**config.mk**
```make
export PLATFORM = ihp-sg13g2
export DESIGN_NAME = packet_assembler_flat
export DESIGN_NICKNAME = d
export VERILOG_FILES = /design/src/rtl/packet_assembler_pkg.sv /design/src/rtl/packet_assembler_if.sv /design/src/rtl/packet_assembler_word_mux.sv /design/src/rtl/packet_assembler.sv /design/src/flat_wrapper.sv
export SDC_FILE = /design/constraint.sdc
export NUM_CORES = 1
export LEC_CHECK = 0
export BUFFER_PORTS_ARGS = -buffer_cell sg13g2_buf_4
export CORE_MARGIN = 20
export CORE_UTILIZATION = 53
export CTS_CLUSTER_SIZE = 5
export DETAILED_ROUTE_END_ITERATION = 7
export PLACE_DENSITY = 0.78
export SLEW_MARGIN = 25
export SYNTH_ARGS = -nofsm -noshare
export SYNTH_HDL_FRONTEND = slang
export SYNTH_SLANG_ARGS = --single-unit
```
**constraint.sdc**
```tcl
create_clock -name clk -period 1.21 [get_ports clk]
set_input_delay 0.121 -clock clk [delete_from_list [all_inputs] [get_ports clk]]
set_output_delay 0.121 -clock clk [all_outputs]
set_load 0.005 [all_outputs]
```
**src/rtl/packet_assembler_pkg.sv**
```systemverilog
// eer_pkt_pkg: shared constants and types for the packet assembler slice.
// Optional build macro: PKT_CHECKSUM_EN appends an XOR checksum word to every packet.
package eer_pkt_pkg;
   localparam int WORD_WIDTH = 16;
   localparam int MAX_WORDS  = 9;
   localparam int IDX_W      = $clog2(MAX_WORDS);

   localparam logic [2:0] PKT_HB   = 3'd1;
   localparam logic [2:0] PKT_CHE  = 3'd2;
   localparam logic [2:0] PKT_MR   = 3'd3;
   localparam logic [2:0] PKT_DATA = 3'd4;

`ifdef PKT_CHECKSUM_EN
   localparam int CSUM_WORDS = 1;
`else
   localparam int CSUM_WORDS = 0;
`endif

   // Total words per packet type, checksum included when it is built in.
   localparam logic [4:0] LEN_HB   = 5'(6 + CSUM_WORDS);
   localparam logic [4:0] LEN_CHE  = 5'(8 + CSUM_WORDS);
   localparam logic [4:0] LEN_MR   = 5'(5 + CSUM_WORDS);
   localparam logic [4:0] LEN_DATA = 5'(6 + CSUM_WORDS);

   typedef enum logic {IDLE = 1'b0, SEND = 1'b1} state_t;

   // One captured reward result; used for both the active and pending slots.
   typedef struct packed {
      logic [WORD_WIDTH-1:0] sourceId;
      logic [WORD_WIDTH-1:0] energyLeft;
      logic [WORD_WIDTH-1:0] qValue;
      logic [WORD_WIDTH-1:0] sourceHops;
      logic [WORD_WIDTH-1:0] destinationId;
      logic [2:0]            packetType;
      logic [WORD_WIDTH-1:0] chosenCh;
      logic [WORD_WIDTH-1:0] hopsFromCh;
   } pkt_fields_t;

   function automatic logic isValidType(input logic [2:0] t);
      return (t == PKT_HB) || (t == PKT_CHE) || (t == PKT_MR) || (t == PKT_DATA);
   endfunction
endpackage

```
**src/rtl/packet_assembler_if.sv**
```systemverilog
// packet_assembler_if: TX word stream from the assembler to the radio buffer.
// Handshake: a word transfers on a rising clk edge where tx_valid && tx_ready;
// while tx_valid is high and tx_ready low, tx_data/tx_last hold and tx_valid stays high.
interface packet_assembler_if;
   import eer_pkt_pkg::*;
   logic                  tx_valid;
   logic                  tx_ready;
   logic                  tx_last;
   logic [WORD_WIDTH-1:0] tx_data;

   modport master (output tx_valid, output tx_data, output tx_last, input tx_ready);
   modport slave  (input tx_valid, input tx_data, input tx_last, output tx_ready);
endinterface

```
**src/rtl/packet_assembler_word_mux.sv**
```systemverilog
// pkt_word_mux: selects the packet word for (type, index) and reports packet length.
// With PKT_CHECKSUM_EN defined the final index returns the XOR of all earlier words.
module pkt_word_mux
   import eer_pkt_pkg::*;
#(
   parameter logic [WORD_WIDTH-1:0] BCAST_ID = 16'hFFFF
) (
   input  pkt_fields_t           fields,
   input  logic [IDX_W-1:0]      idx,
   output logic [WORD_WIDTH-1:0] word,
   output logic [4:0]            len
);
   // Payload word for one index; indexes past the payload read as zero.
   function automatic logic [WORD_WIDTH-1:0] rawWord(input pkt_fields_t f,
                                                     input logic [4:0] l,
                                                     input logic [IDX_W-1:0] i);
      logic [WORD_WIDTH-1:0] w;
      w = '0;
      if (i == '0) begin
         w = {f.packetType, l, 8'h00};
      end else begin
         case (f.packetType)
            PKT_HB: case (i)
               4'd1: w = f.sourceId;
               4'd2: w = BCAST_ID;
               4'd3: w = f.sourceHops;
               4'd4: w = f.qValue;
               4'd5: w = f.energyLeft;
               default: w = '0;
            endcase
            PKT_CHE: case (i)
               4'd1: w = f.sourceId;
               4'd2: w = f.destinationId;
               4'd3: w = f.sourceHops;
               4'd4: w = f.qValue;
               4'd5: w = f.energyLeft;
               4'd6: w = f.chosenCh;
               4'd7: w = f.hopsFromCh;
               default: w = '0;
            endcase
            PKT_MR: case (i)
               4'd1: w = f.sourceId;
               4'd2: w = f.chosenCh;
               4'd3: w = f.qValue;
               4'd4: w = f.energyLeft;
               default: w = '0;
            endcase
            PKT_DATA: case (i)
               4'd1: w = f.sourceId;
               4'd2: w = f.destinationId;
               4'd3: w = f.hopsFromCh;
               4'd4: w = f.qValue;
               4'd5: w = f.energyLeft;
               default: w = '0;
            endcase
            default: w = '0;
         endcase
      end
      return w;
   endfunction

   // Length lookup by packet type; unsupported types report zero.
   always_comb begin
      len = 5'd0;
      case (fields.packetType)
         PKT_HB:   len = LEN_HB;
         PKT_CHE:  len = LEN_CHE;
         PKT_MR:   len = LEN_MR;
         PKT_DATA: len = LEN_DATA;
         default:  len = 5'd0;
      endcase
   end

`ifdef PKT_CHECKSUM_EN
   logic [WORD_WIDTH-1:0] csum;

   // Checksum covers every earlier word; unused indexes contribute zero.
   always_comb begin
      csum = '0;
      for (int i = 0; i < MAX_WORDS - 1; i++) begin
         csum = csum ^ rawWord(fields, len, IDX_W'(i));
      end
      word = (5'(idx) == len - 5'd1) ? csum : rawWord(fields, len, idx);
   end
`else
   // Plain word selection.
   always_comb begin
      word = rawWord(fields, len, idx);
   end
`endif
endmodule

```
**src/rtl/packet_assembler.sv**
```systemverilog
// packet_assembler: captures reward-stage results and streams them as TX words.
// One active packet plus a one-deep pending slot; a third capture is dropped.
// Optional build macro: PKT_CHECKSUM_EN (XOR checksum word, see pkt_word_mux).
module packet_assembler
   import eer_pkt_pkg::*;
#(
   parameter logic [WORD_WIDTH-1:0] BCAST_ID = 16'hFFFF
) (
   input  logic                  clk,
   input  logic                  nrst,
   input  logic                  en,
   input  logic                  reward_done,
   input  logic [WORD_WIDTH-1:0] rSourceID,
   input  logic [WORD_WIDTH-1:0] rEnergyLeft,
   input  logic [WORD_WIDTH-1:0] rQValue,
   input  logic [WORD_WIDTH-1:0] rSourceHops,
   input  logic [WORD_WIDTH-1:0] rDestinationID,
   input  logic [2:0]            rPacketType,
   input  logic [WORD_WIDTH-1:0] rChosenCH,
   input  logic [WORD_WIDTH-1:0] rHopsFromCH,
   packet_assembler_if.master    tx,
   output logic                  busy,
   output logic                  sent,
   output logic                  drop,
   output state_t                dbgState
);
   state_t                state;
   pkt_fields_t           active;
   pkt_fields_t           pending;
   pkt_fields_t           capFields;
   pkt_fields_t           muxFields;
   logic                  pendFull;
   logic [IDX_W-1:0]      wordIdx;
   logic [IDX_W-1:0]      muxIdx;
   logic [WORD_WIDTH-1:0] muxWord;
   logic [4:0]            muxLen;
   logic                  muxLast;
   logic                  txValid;
   logic                  txLast;
   logic [WORD_WIDTH-1:0] txData;
   logic                  capValid;
   logic                  capBad;
   logic                  hs;
   logic                  lastHs;

   assign capFields = '{sourceId: rSourceID, energyLeft: rEnergyLeft, qValue: rQValue,
                        sourceHops: rSourceHops, destinationId: rDestinationID,
                        packetType: rPacketType, chosenCh: rChosenCH,
                        hopsFromCh: rHopsFromCH};
   assign capValid = en && reward_done && isValidType(rPacketType);
   assign capBad   = en && reward_done && !isValidType(rPacketType);
   assign hs       = txValid && tx.tx_ready;
   assign lastHs   = hs && txLast;

   // Choose which packet/index the word mux prepares for the next cycle.
   always_comb begin
      muxFields = active;
      muxIdx    = '0;
      if (state == IDLE) begin
         muxFields = capFields;
      end else if (txValid) begin
         muxIdx = wordIdx + IDX_W'(1);
      end
   end

   pkt_word_mux #(.BCAST_ID(BCAST_ID)) u_word_mux (
      .fields (muxFields),
      .idx    (muxIdx),
      .word   (muxWord),
      .len    (muxLen)
   );

   assign muxLast = (5'(muxIdx) == muxLen - 5'd1);

   // Packet FSM with registered TX outputs, pending-slot management and pulses.
   always_ff @(posedge clk or negedge nrst) begin
      if (!nrst) begin
         state    <= IDLE;
         active   <= '0;
         pending  <= '0;
         pendFull <= 1'b0;
         wordIdx  <= '0;
         txValid  <= 1'b0;
         txData   <= '0;
         txLast   <= 1'b0;
         sent     <= 1'b0;
         drop     <= 1'b0;
      end else begin
         sent <= 1'b0;
         drop <= 1'b0;
         case (state)
            IDLE: begin
               if (capValid) begin
                  active  <= capFields;
                  wordIdx <= '0;
                  txValid <= 1'b1;
                  txData  <= muxWord;
                  txLast  <= muxLast;
                  state   <= SEND;
               end
               drop <= capBad;
            end
            SEND: begin
               if (lastHs) begin
                  // Packet done: promote the next one (after a gap cycle) or go idle.
                  sent    <= 1'b1;
                  txValid <= 1'b0;
                  txLast  <= 1'b0;
                  txData  <= '0;
                  if (pendFull) begin
                     active   <= pending;
                     pending  <= capFields;
                     pendFull <= capValid;
                  end else if (capValid) begin
                     active <= capFields;
                  end else begin
                     state <= IDLE;
                  end
               end else begin
                  if (hs) begin
                     wordIdx <= wordIdx + IDX_W'(1);
                     txData  <= muxWord;
                     txLast  <= muxLast;
                  end else if (!txValid) begin
                     // Gap cycle after a promotion: present word 0 of the new packet.
                     wordIdx <= '0;
                     txValid <= 1'b1;
                     txData  <= muxWord;
                     txLast  <= muxLast;
                  end
                  if (capValid) begin
                     if (pendFull) begin
                        drop <= 1'b1;
                     end else begin
                        pending  <= capFields;
                        pendFull <= 1'b1;
                     end
                  end
               end
               if (capBad) begin
                  drop <= 1'b1;
               end
            end
         endcase
      end
   end

   assign tx.tx_valid = txValid;
   assign tx.tx_data  = txData;
   assign tx.tx_last  = txLast;
   assign busy        = (state == SEND) || pendFull;
   assign dbgState    = state;
endmodule

```
**src/flat_wrapper.sv**
```systemverilog
// flat-port wrapper written by rule: the top's interface ports become plain ports
module packet_assembler_flat import eer_pkt_pkg::*;
#(
   parameter logic [WORD_WIDTH-1:0] BCAST_ID = 16'hFFFF
)
  (clk, nrst, en, reward_done, rSourceID, rEnergyLeft, rQValue, rSourceHops, rDestinationID, rPacketType, rChosenCH, rHopsFromCH, busy, sent, drop, dbgState, tx_tx_valid, tx_tx_data, tx_tx_last, tx_tx_ready);
  packet_assembler_if tx_i ();
  input  logic clk;
  input  logic nrst;
  input  logic en;
  input  logic reward_done;
  input  logic [WORD_WIDTH-1:0] rSourceID;
  input  logic [WORD_WIDTH-1:0] rEnergyLeft;
  input  logic [WORD_WIDTH-1:0] rQValue;
  input  logic [WORD_WIDTH-1:0] rSourceHops;
  input  logic [WORD_WIDTH-1:0] rDestinationID;
  input  logic [2:0] rPacketType;
  input  logic [WORD_WIDTH-1:0] rChosenCH;
  input  logic [WORD_WIDTH-1:0] rHopsFromCH;
  output logic busy;
  output logic sent;
  output logic drop;
  output state_t dbgState;
  output wire logic [$bits(tx_i.tx_valid)-1:0] tx_tx_valid;
  output wire logic [$bits(tx_i.tx_data)-1:0] tx_tx_data;
  output wire logic [$bits(tx_i.tx_last)-1:0] tx_tx_last;
  input wire logic [$bits(tx_i.tx_ready)-1:0] tx_tx_ready;
  assign tx_tx_valid = tx_i.tx_valid;
  assign tx_tx_data = tx_i.tx_data;
  assign tx_tx_last = tx_i.tx_last;
  assign tx_i.tx_ready = tx_tx_ready;
  packet_assembler #(.BCAST_ID(BCAST_ID)) u_core (.clk(clk), .nrst(nrst), .en(en), .reward_done(reward_done), .rSourceID(rSourceID), .rEnergyLeft(rEnergyLeft), .rQValue(rQValue), .rSourceHops(rSourceHops), .rDestinationID(rDestinationID), .rPacketType(rPacketType), .rChosenCH(rChosenCH), .rHopsFromCH(rHopsFromCH), .tx(tx_i), .busy(busy), .sent(sent), .drop(drop), .dbgState(dbgState));
endmodule
```
==> results.yml, run 1 <==
logic_synthesis:
  yosysWarnings: 1
  ys_ff_latch: 256
  synth_compound_area_share_pct: 18.2
  ys_types: 35
  synthXorXnorAreaFrac_pct: 0.121
  synth_comb_area_leader: "compound AO/OA/AOI/OAI gates"
  synth-simple-area-share_pct: 12.1
  yosysTopAreaCell: "dfrbpq_1"
  syn_area_per_cell_sq_um: 18.3
  synthCells: 1312
  syn-num-nets: 1432
  ys_seq_area_share_pct: 52.1
  syn_area_sq_um: 24100
  ys.flop_type: "dfrbpq_1"
  synthDominantCellAreaShare_pct: 52.1
  synth_commonest_cells: "256 x dfrbpq_1, 183 x a22oi_1, 172 x o21ai_1, 162 x nand2_1, 135 x mux2_1"
  ys_top_cells_by_area: "dfrbpq_1 52%, mux2_1 10%, a22oi_1 8.3%"
  synth_mux_area_share_pct: 10.2
  synth.most_common_cell: "dfrbpq_1"
drt:
  drc: 0
  wire_per_inst_um: 46.9
  vias: 15861
  routed_via_density: 8.18
  drt_iter0_drc: 2132
  drtAntennaViolNets: 0
  detail_route.first_pass.iterations: 5
  postRouteWirelength_um: 91100
sta:
  max_freq_mhz: 605
  whs_ns: 0.101
  fin_ws_ns: -0.444
  tns_ns: -25.71
  rsz0062_at_grt: "yes"
  drv_fanout: 0
  maxSlewViolCount: 0
  final.setup_skew_ns: 0.0132
  min_period_over_period_pct: 137
  finalHoldViolCount: 0
  tightest_slew_ns: 0.334
  layout_min_cycle_time_ns: 1.65
  slew_headroom_pct: 86.7
  setup_viol: 249
finish:
  diodes: 0
  fillers: 1063
  layout.nets: 2056
  syn_to_final_growth_pct: 56.7
  drive_gt1_share_pct: 32.8
  finish.instance_area_sq_um: 37700
  instances_no_fill: 1940
power:
  cellPowerDensity_nw_per_um2: 1240
  ir_drop_uv: 59800
  p_total_w: 0.0467
  p_leak_nw: 944
worst_setup_path:
  critPathMaxFanout: 6
  required_ns: 1.42
  path_class: "flip-flop to flip-flop"
  reg2reg_depth: 8
  start_kind: "flip-flop"
  cp-end-kind: "flip-flop"
  timing.rr.start: "u_core.wordIdx[2]$_DFFE_PN0P_"
  reg2reg_slack_ns: -0.44
  r2r-end: "u_core.tx.tx_data[10]$_DFFE_PN0P_"
  cp.arrival_ns: 1.86
clock_network:
  cts_buffer_depth: 3
  tritoncts: "built"
  htree_levels: 3
  cts_sinks: 256
  insertion_delay_ns: 0.34
  clk_pin_slew_worst_paths_ns: 0.02
  cts_root_buf: "buf_8"
  cts_made_buffers: 61
die:
  dieWidth_um: 253
  die_h_um: 253
  rows: 55
  die_area_sq_um: 64000
  io_pins: 142
  coreArea_sq_um: 44200
  taps: 0
  start_util_pct: 54.4
flow_run:
  cap_viol_max_count: 0
global_route:
  grt_overflow: 0
  first_global_vias: 13740
  grtUsageTotal_pct: 14.9
  grt_pass1_wl_um: 109000
  antenna_found_initial: 0
  grt_max_degree: 9
placed_design:
  dp_hpwl_um: 47500
  place.gp.congestion: 0.574
  place_inst: 1668
  portBuffers: 141
  place_area_sq_um: 28800
hold_path:
  min_from: "en"
  min_to: "u_core.drop$_DFF_PN0_"
  hold_path_depth: 4
  hold_class: "input pin to flip-flop"
outcome:
  violations: "setup timing"
  status: "finished with violations"
[what timing repair did]
action | in CTS | in global routing
hold buffers | 112 | 0
gates resized for setup | 139 | 250
hold endpoints to repair | 136 | 0
setup buffers | 40 | 63
setup endpoints to repair | 245 | 251
pin swaps | 80 | 87
[power breakdown]
group,internal [W],switching (W),total [W]
logic,0.00849,0.00794,0.0164
clock network,0.00727,0.00334,0.0106
registers,0.0170,0.00265,0.0196
total,0.0328,0.0139,0.0467
[layer usage]
metal / vias to the layer above / global-route usage, % / wire, um
Metal5: - / 0 / 1380
Metal4: 179 / 3.02 / 16900
Metal3: 1903 / 20.6 / 32500
Metal2: 7470 / 38.1 / 40200
Metal1: 6309 / - / -
[registers in the layout, summed over array words and instances (netlist names)]
name	flops
u_core.wordIdx	4
u_core.pending	115
u_core.dbgState	1
u_core.sent	1
u_core.tx.tx_valid	1
u_core.tx.tx_last	1
u_core.tx.tx_data	16
u_core.drop	1
u_core.pendFull	1
u_core.active	115
[critical path: stages, from the launching register on]
cell	delay, ns
dfrbpq_2	0.22
or2_1	0.16
nor3_1	0.07
buf_2	0.13
buf_1	0.11
a221oi_1	0.30
nand2_1	0.20
a22oi_1	0.23
a21oi_2	0.12
[layout make-up]
| type | instances | area, sq um | share of cell area (%) |
|---|---|---|---|
| flip-flops and latches | 256 | 12600 | 33.3 |
| repair buffers | 693 | 11900 | 31.6 |
| multi-input cells | 911 | 10400 | 27.5 |
| clock buffers | 66 | 2780 | 7.36 |
| inverters | 13 | 76.2 | 0.202 |
| clock inverters | 1 | 5.44 | 0.0144 |
[cells by family (layout without fill, tap and decap cells)]
group	after synthesis	in the layout
buf+inv	145	773
xor+xnor	2	2
compound gates	439	439
mux	135	135
simple gates	335	335
flops	256	256
[cells in the final DEF (no fill, tap or decap), types with 7 or more instances in the layout]
cell | synthesis | final
a21o_1 | 10 | 10
a21oi_1 | 67 | 50
a21oi_2 | 1 | 18
a22oi_1 | 183 | 183
and2_1 | 20 | 17
buf_1 | 44 | 175
buf_16 | 5 | 135
buf_2 | 47 | 71
buf_4 | 18 | 161
buf_8 | 18 | 105
dfrbpq_1 | 256 | 249
dfrbpq_2 | 0 | 7
dlygate4sd3_1 | 0 | 112
inv_1 | 12 | 13
mux2_1 | 135 | 134
nand2_1 | 162 | 60
nand2_2 | 1 | 103
nand2b_1 | 14 | 13
nand3_1 | 22 | 22
nand4_1 | 39 | 39
nor2_1 | 19 | 15
nor2b_1 | 12 | 9
nor3_2 | 5 | 17
o21ai_1 | 172 | 172
[worst max-delay path by stage]
stage                                              from                           endpoint  slack [ns]  cells after the start
final                     u_core.wordIdx[2]$_DFFE_PN0P_  u_core.tx.tx_data[10]$_DFFE_PN0P_       -0.44                      8
after detailed placement                 rPacketType[1]      u_core.active[52]$_DFFE_PN0P_       -0.36                     11
after CTS                     u_core.dbgState$_DFF_PN0_      u_core.active[25]$_DFFE_PN0P_       -0.06                     10
after floorplan                          rPacketType[1]      u_core.pending[0]$_DFFE_PN0P_       0.008                     10
after global placement        u_core.dbgState$_DFF_PN0_  u_core.tx.tx_data[12]$_DFFE_PN0P_       -0.17                      8
after global routing      u_core.wordIdx[2]$_DFFE_PN0P_  u_core.tx.tx_data[10]$_DFFE_PN0P_       -0.45                      8
[metrics by stage]
| step | util (%) | setup WS [ns] |
|---|---|---|
| final | 85.3 | -0.444 |
| after floorplan | - | 0.00839 |
| after detailed placement | 65.1 | -0.361 |
| after CTS | 79.1 | -0.0636 |
| after global placement | 65.1 | -0.169 |
| after global routing | 85.3 | -0.455 |
Power figures use the tool's default switching activity.
==> run 2: changes to the inputs <==
- REMOVE_ABC_BUFFERS: default -> 1
==> results.yml, run 2 (synthesized netlist as in run 1, its figures left out) <==
worst_setup_path:
  critPathMaxFanout: 8
  cp-end-kind: "flip-flop"
  timing.rr.start: "u_core.tx.tx_valid$_DFFE_PN0P_"
  required_ns: 1.41
  r2r-end: "u_core.tx.tx_data[12]$_DFFE_PN0P_"
  reg2reg_depth: 10
  worst-path-buf-inv: 4
  path_class: "flip-flop to flip-flop"
  cpPeakStageDelay_ns: 0.22
  reg2reg_slack_ns: -0.41
  slowest_stage: "dfrbpq_2"
  critPathTopFamily: "buffers and inverters"
  cp.arrival_ns: 1.82
  path_cells: "buf_2 > nand2_2 > buf_2 > nor3_2 > buf_8 > buf_1 > a22oi_1 > a21oi_1 > nor3_1 > a21oi_1"
  start_kind: "flip-flop"
power:
  cellPowerDensity_nw_per_um2: 1230
  ir_drop_uv: 26200
  p_leak_nw: 966
clock_network:
  htree_levels: 3
  clk_pin_slew_worst_paths_ns: 0.03
  cts_root_buf: "buf_8"
  cts_buffer_depth: 3
  tritoncts: "built"
  cts_sinks: 256
  cts_made_buffers: 61
  insertion_delay_ns: 0.34
hold_path:
  hold_class: "input pin to flip-flop"
  min_to: "u_core.pending[11]$_DFFE_PN0P_"
  hold_path_depth: 2
  min_from: "rHopsFromCH[11]"
drt:
  wire_per_inst_um: 41.6
  routed-wl-metal3_um: 31100
  detail_route.first_pass.iterations: 5
  drtAntennaViolNets: 0
  drt-metal2-wl_um: 36500
  postRouteWirelength_um: 80400
  routed_via_density: 7.80
  vias: 15061
  drt_iter0_drc: 1666
  wl_metal4_um: 12300
  drc: 0
sta:
  max_freq_mhz: 617
  rsz0062_at_grt: "yes"
  tns_ns: -33.93
  layout_min_cycle_time_ns: 1.62
  maxSlewViolCount: 0
  fin_ws_ns: -0.410
  final.setup_skew_ns: 0.0130
  drv_fanout: 0
  slew_headroom_pct: 87.9
  tightest_slew_ns: 0.303
  setup_viol: 254
  min_period_over_period_pct: 134
  finalHoldViolCount: 0
finish:
  diodes: 0
  mostFrequentLayoutCells: "250 x dfrbpq_1, 183 x a22oi_1, 178 x buf_1"
  final_common_cell: "dfrbpq_1"
  drive_gt1_share_pct: 30.8
  fillers: 1252
  layout.nets: 2048
  fin_util_pct: 82.5
  syn_to_final_growth_pct: 51.5
placed_design:
  dp_hpwl_um: 45500
  place.gp.congestion: 0.548
  portBuffers: 141
die:
  taps: 0
  die_area_sq_um: 64000
  die_h_um: 253
  rows: 55
  coreArea_sq_um: 44200
  start_util_pct: 54.4
  dieWidth_um: 253
  io_pins: 142
global_route:
  grtUsageTotal_pct: 13.5
  first_global_vias: 13489
  grt_max_degree: 9
  grt_overflow: 0
  grt_pass1_wl_um: 101000
  antenna_found_initial: 0
outcome:
  violations: "setup timing"
  status: "finished with violations"
flow_run:
  cap_viol_max_count: 0
[run 2: changes by cell type in the layout (fill, tap and decap cells not counted), sizes merged]
cell,previous run,this run
buf,647,640
dlygate4sd3,112,111
[run 2: metrics by stage]
stage               cell area, sq um  cells  hold slack [ns]  power (W)  setup slack, ns
global placement               28400   1668            0.274     0.0291           -0.288
CTS                            34100   1897          0.00139     0.0411           -0.109
global route                   36500   1932          0.00681     0.0460           -0.412
floorplan                      22400   1180            0.215     0.0239            -4.11
detailed placement             28400   1672            0.278     0.0296           -0.300
finish                         36500   1932           0.0138     0.0449           -0.410
[run 2: how the worst max path moves through the flow]
| stage | cells after the start | end | startpoint |
|---|---|---|---|
| final | 10 | u_core.tx.tx_data[12]$_DFFE_PN0P_ | u_core.tx.tx_valid$_DFFE_PN0P_ |
| after CTS | 10 | u_core.tx.tx_data[4]$_DFFE_PN0P_ | u_core.tx.tx_valid$_DFFE_PN0P_ |
| after global placement | 8 | u_core.tx.tx_data[9]$_DFFE_PN0P_ | u_core.wordIdx[3]$_DFFE_PN0P_ |
| after floorplan | 4 | u_core.pending[0]$_DFFE_PN0P_ | u_core.tx.tx_valid$_DFFE_PN0P_ |
| after detailed placement | 8 | u_core.tx.tx_data[9]$_DFFE_PN0P_ | u_core.dbgState$_DFF_PN0_ |
| after global routing | 11 | u_core.tx.tx_data[5]$_DFFE_PN0P_ | u_core.tx.tx_valid$_DFFE_PN0P_ |
[run 2: timing repair]
item | in CTS | in global routing
resized for setup | 114 | 248
setup endpoints to repair | 242 | 252
endpoints found under the hold margin | 149 | 1
setup buffers | 52 | 44
pin swaps | 49 | 113
hold buffers | 110 | 1
gates cloned | 0 | 0
[run 2: worst register-to-register path: stages (launching register included)]
cell and delay, ns:
dfrbpq_2 0.22, buf_2 0.10, nand2_2 0.16, buf_2 0.15, nor3_2 0.16, buf_8 0.14, buf_1 0.12, a22oi_1 0.11
a21oi_1 0.15, nor3_1 0.08, a21oi_1 0.11
[run 2: layer usage]
metal	global-route usage [%]	part of all wire [%]	up-vias
Metal1	-	-	6269
Metal3	19.9	39	1613
Metal4	1.61	15	93
Metal5	0	0.60	-
Metal2	34.0	45	7086
[run 2: area by class of cell]
cell class              count  area (sq um)  area share (%)
clock buffers              66          2780            7.61
inverters                  13          72.6           0.199
repair buffers            685         10800            29.6
clock inverters             1          5.44          0.0149
multi-input cells         911         10300            28.1
flip-flops and latches    256         12600            34.4
[run 2: power breakdown]
part / switching [W] / internal (W)
registers: 0.00225 / 0.0170
logic: 0.00726 / 0.00793
clock network: 0.00322 / 0.00727
==> run 3: changes to the inputs <==
- CORE_MARGIN: 20 -> 22
==> results.yml, run 3 (synthesized netlist as in run 1, its figures left out) <==
outcome:
  status: "finished with violations"
  violations: "setup timing"
worst_setup_path:
  start_kind: "flip-flop"
  worst-path-buf-inv: 3
  required_ns: 1.40
  slowest_stage: "dfrbpq_2"
  critPathMaxFanout: 7
  critPathTopFamily: "compound AO/OA/AOI/OAI gates"
  cp-end-kind: "flip-flop"
  cpPeakStageDelay_ns: 0.24
  path_cells: "and2_2 > buf_8 > nand3_1 > buf_2 > buf_1 > o21ai_1 > a22oi_1 > a21oi_1"
  path_class: "flip-flop to flip-flop"
  cp.arrival_ns: 1.66
drt:
  drt_iter0_drc: 1723
  detail_route.first_pass.iterations: 7
  routed_via_density: 7.71
  wire_per_inst_um: 40.4
  postRouteWirelength_um: 77800
  drtAntennaViolNets: 0
  vias: 14825
  drc: 0
power:
  cellPowerDensity_nw_per_um2: 1220
  p_leak_nw: 1020
  ir_drop_uv: 51100
finish:
  syn_to_final_growth_pct: 51.7
  drive_gt1_share_pct: 30.7
  diodes: 0
  layout.nets: 2040
  mostFrequentLayoutCells: "251 x dfrbpq_1, 183 x a22oi_1, 173 x buf_1"
  instances_no_fill: 1924
  finish.instance_area_sq_um: 36500
  final_common_cell: "dfrbpq_1"
die:
  coreArea_sq_um: 45000
  die_area_sq_um: 66100
  io_pins: 142
  start_util_pct: 53.4
  die_h_um: 257
  dieWidth_um: 257
  taps: 0
  rows: 56
placed_design:
  portBuffers: 141
  place_inst: 1688
  dp_hpwl_um: 44600
  place.gp.congestion: 0.537
  place_area_sq_um: 28900
sta:
  setup_viol: 246
  rsz0062_at_grt: "yes"
  finalHoldViolCount: 0
  slew_headroom_pct: 89.1
  layout_min_cycle_time_ns: 1.47
  drv_fanout: 0
  tightest_slew_ns: 0.275
  max_freq_mhz: 679
  final.setup_skew_ns: 0.0181
  maxSlewViolCount: 0
  tns_ns: -23.19
  min_period_over_period_pct: 122
  fin_ws_ns: -0.263
global_route:
  antenna_found_initial: 0
  grt_pass1_wl_um: 104000
  grt_overflow: 0
  first_global_vias: 13807
  grtUsageTotal_pct: 13.5
  grt_max_degree: 9
hold_path:
  hold_class: "input pin to flip-flop"
clock_network:
  insertion_delay_ns: 0.34
  cts_buffer_depth: 3
  tritoncts: "built"
  cts_root_buf: "buf_8"
  htree_levels: 3
  cts_made_buffers: 61
  cts_sinks: 256
  clk_pin_slew_worst_paths_ns: 0.03
flow_run:
  cap_viol_max_count: 0
==> run 3: cell types whose count changed in the layout (fill, tap and decap cells not counted), sizes merged <==
cell         change
buf              -7
dlygate4sd3      -1
==> run 3: worst paths after layout <==
path | from | end | cells past startpoint | slack [ns]
worst max-delay path | u_core.dbgState$_DFF_PN0_ | u_core.tx.tx_data[9]$_DFFE_PN0P_ | 8 | -0.26
worst min-delay path | rHopsFromCH[9] | u_core.pending[9]$_DFFE_PN0P_ | 2 | 0.02
worst max register to register | u_core.dbgState$_DFF_PN0_ | u_core.tx.tx_data[9]$_DFFE_PN0P_ | 8 | -0.26
worst min register to register | u_core.active[65]$_DFFE_PN0P_ | u_core.active[65]$_DFFE_PN0P_ | 2 | 0.29
max in group asynchronous | nrst | u_core.pending[113]$_DFFE_PN0P_ | 5 | 0.51
min in group asynchronous | nrst | u_core.pending[21]$_DFFE_PN0P_ | 1 | 0.04
==> run 3: cell type report <==
type,instances,area (sq um)
clock buffer,66,2780
timing repair buffer,677,10900
multi-input combinational,911,10200
fill,1303,8510
sequential,256,12600
clock inverter,1,5.44
inverter,13,72.6
==> run 3: layer usage <==
layer	up-vias	routed length [um]	global-route usage, %
Metal5	-	655	0.0158
Metal4	100	11200	1.67
Metal3	1541	29700	19.5
Metal2	6903	36200	34.8
Metal1	6281	-	-
==> run 3: metrics by stage <==
step	util, %	setup WS [ns]	hold WS [ns]	total power (W)
2_1_floorplan	-	-4.11	0.215	0.0239
3_3_place_gp	64.1	-0.152	0.276	0.0293
3_5_place_dp	64.1	-0.289	0.279	0.0298
4_1_cts	78.7	-0.0730	0.00470	0.0420
5_1_grt	81.1	-0.326	-0.00457	0.0458
6_report	81.1	-0.263	0.0218	0.0446
==> run 3: power breakdown <==
part / switching, W / internal [W]
Combinational: 0.00718 / 0.00787
Clock: 0.00320 / 0.00727
Sequential: 0.00212 / 0.0170
==> run 3: repair_timing <==
item | CTS | global route
hold buffers | 110 | 0
pin swaps | 49 | 73
resized for setup | 238 | 94
gates cloned | 0 | 0
setup endpoints to repair | 245 | 250
hold endpoints to repair | 123 | 0
setup buffers | 33 | 32
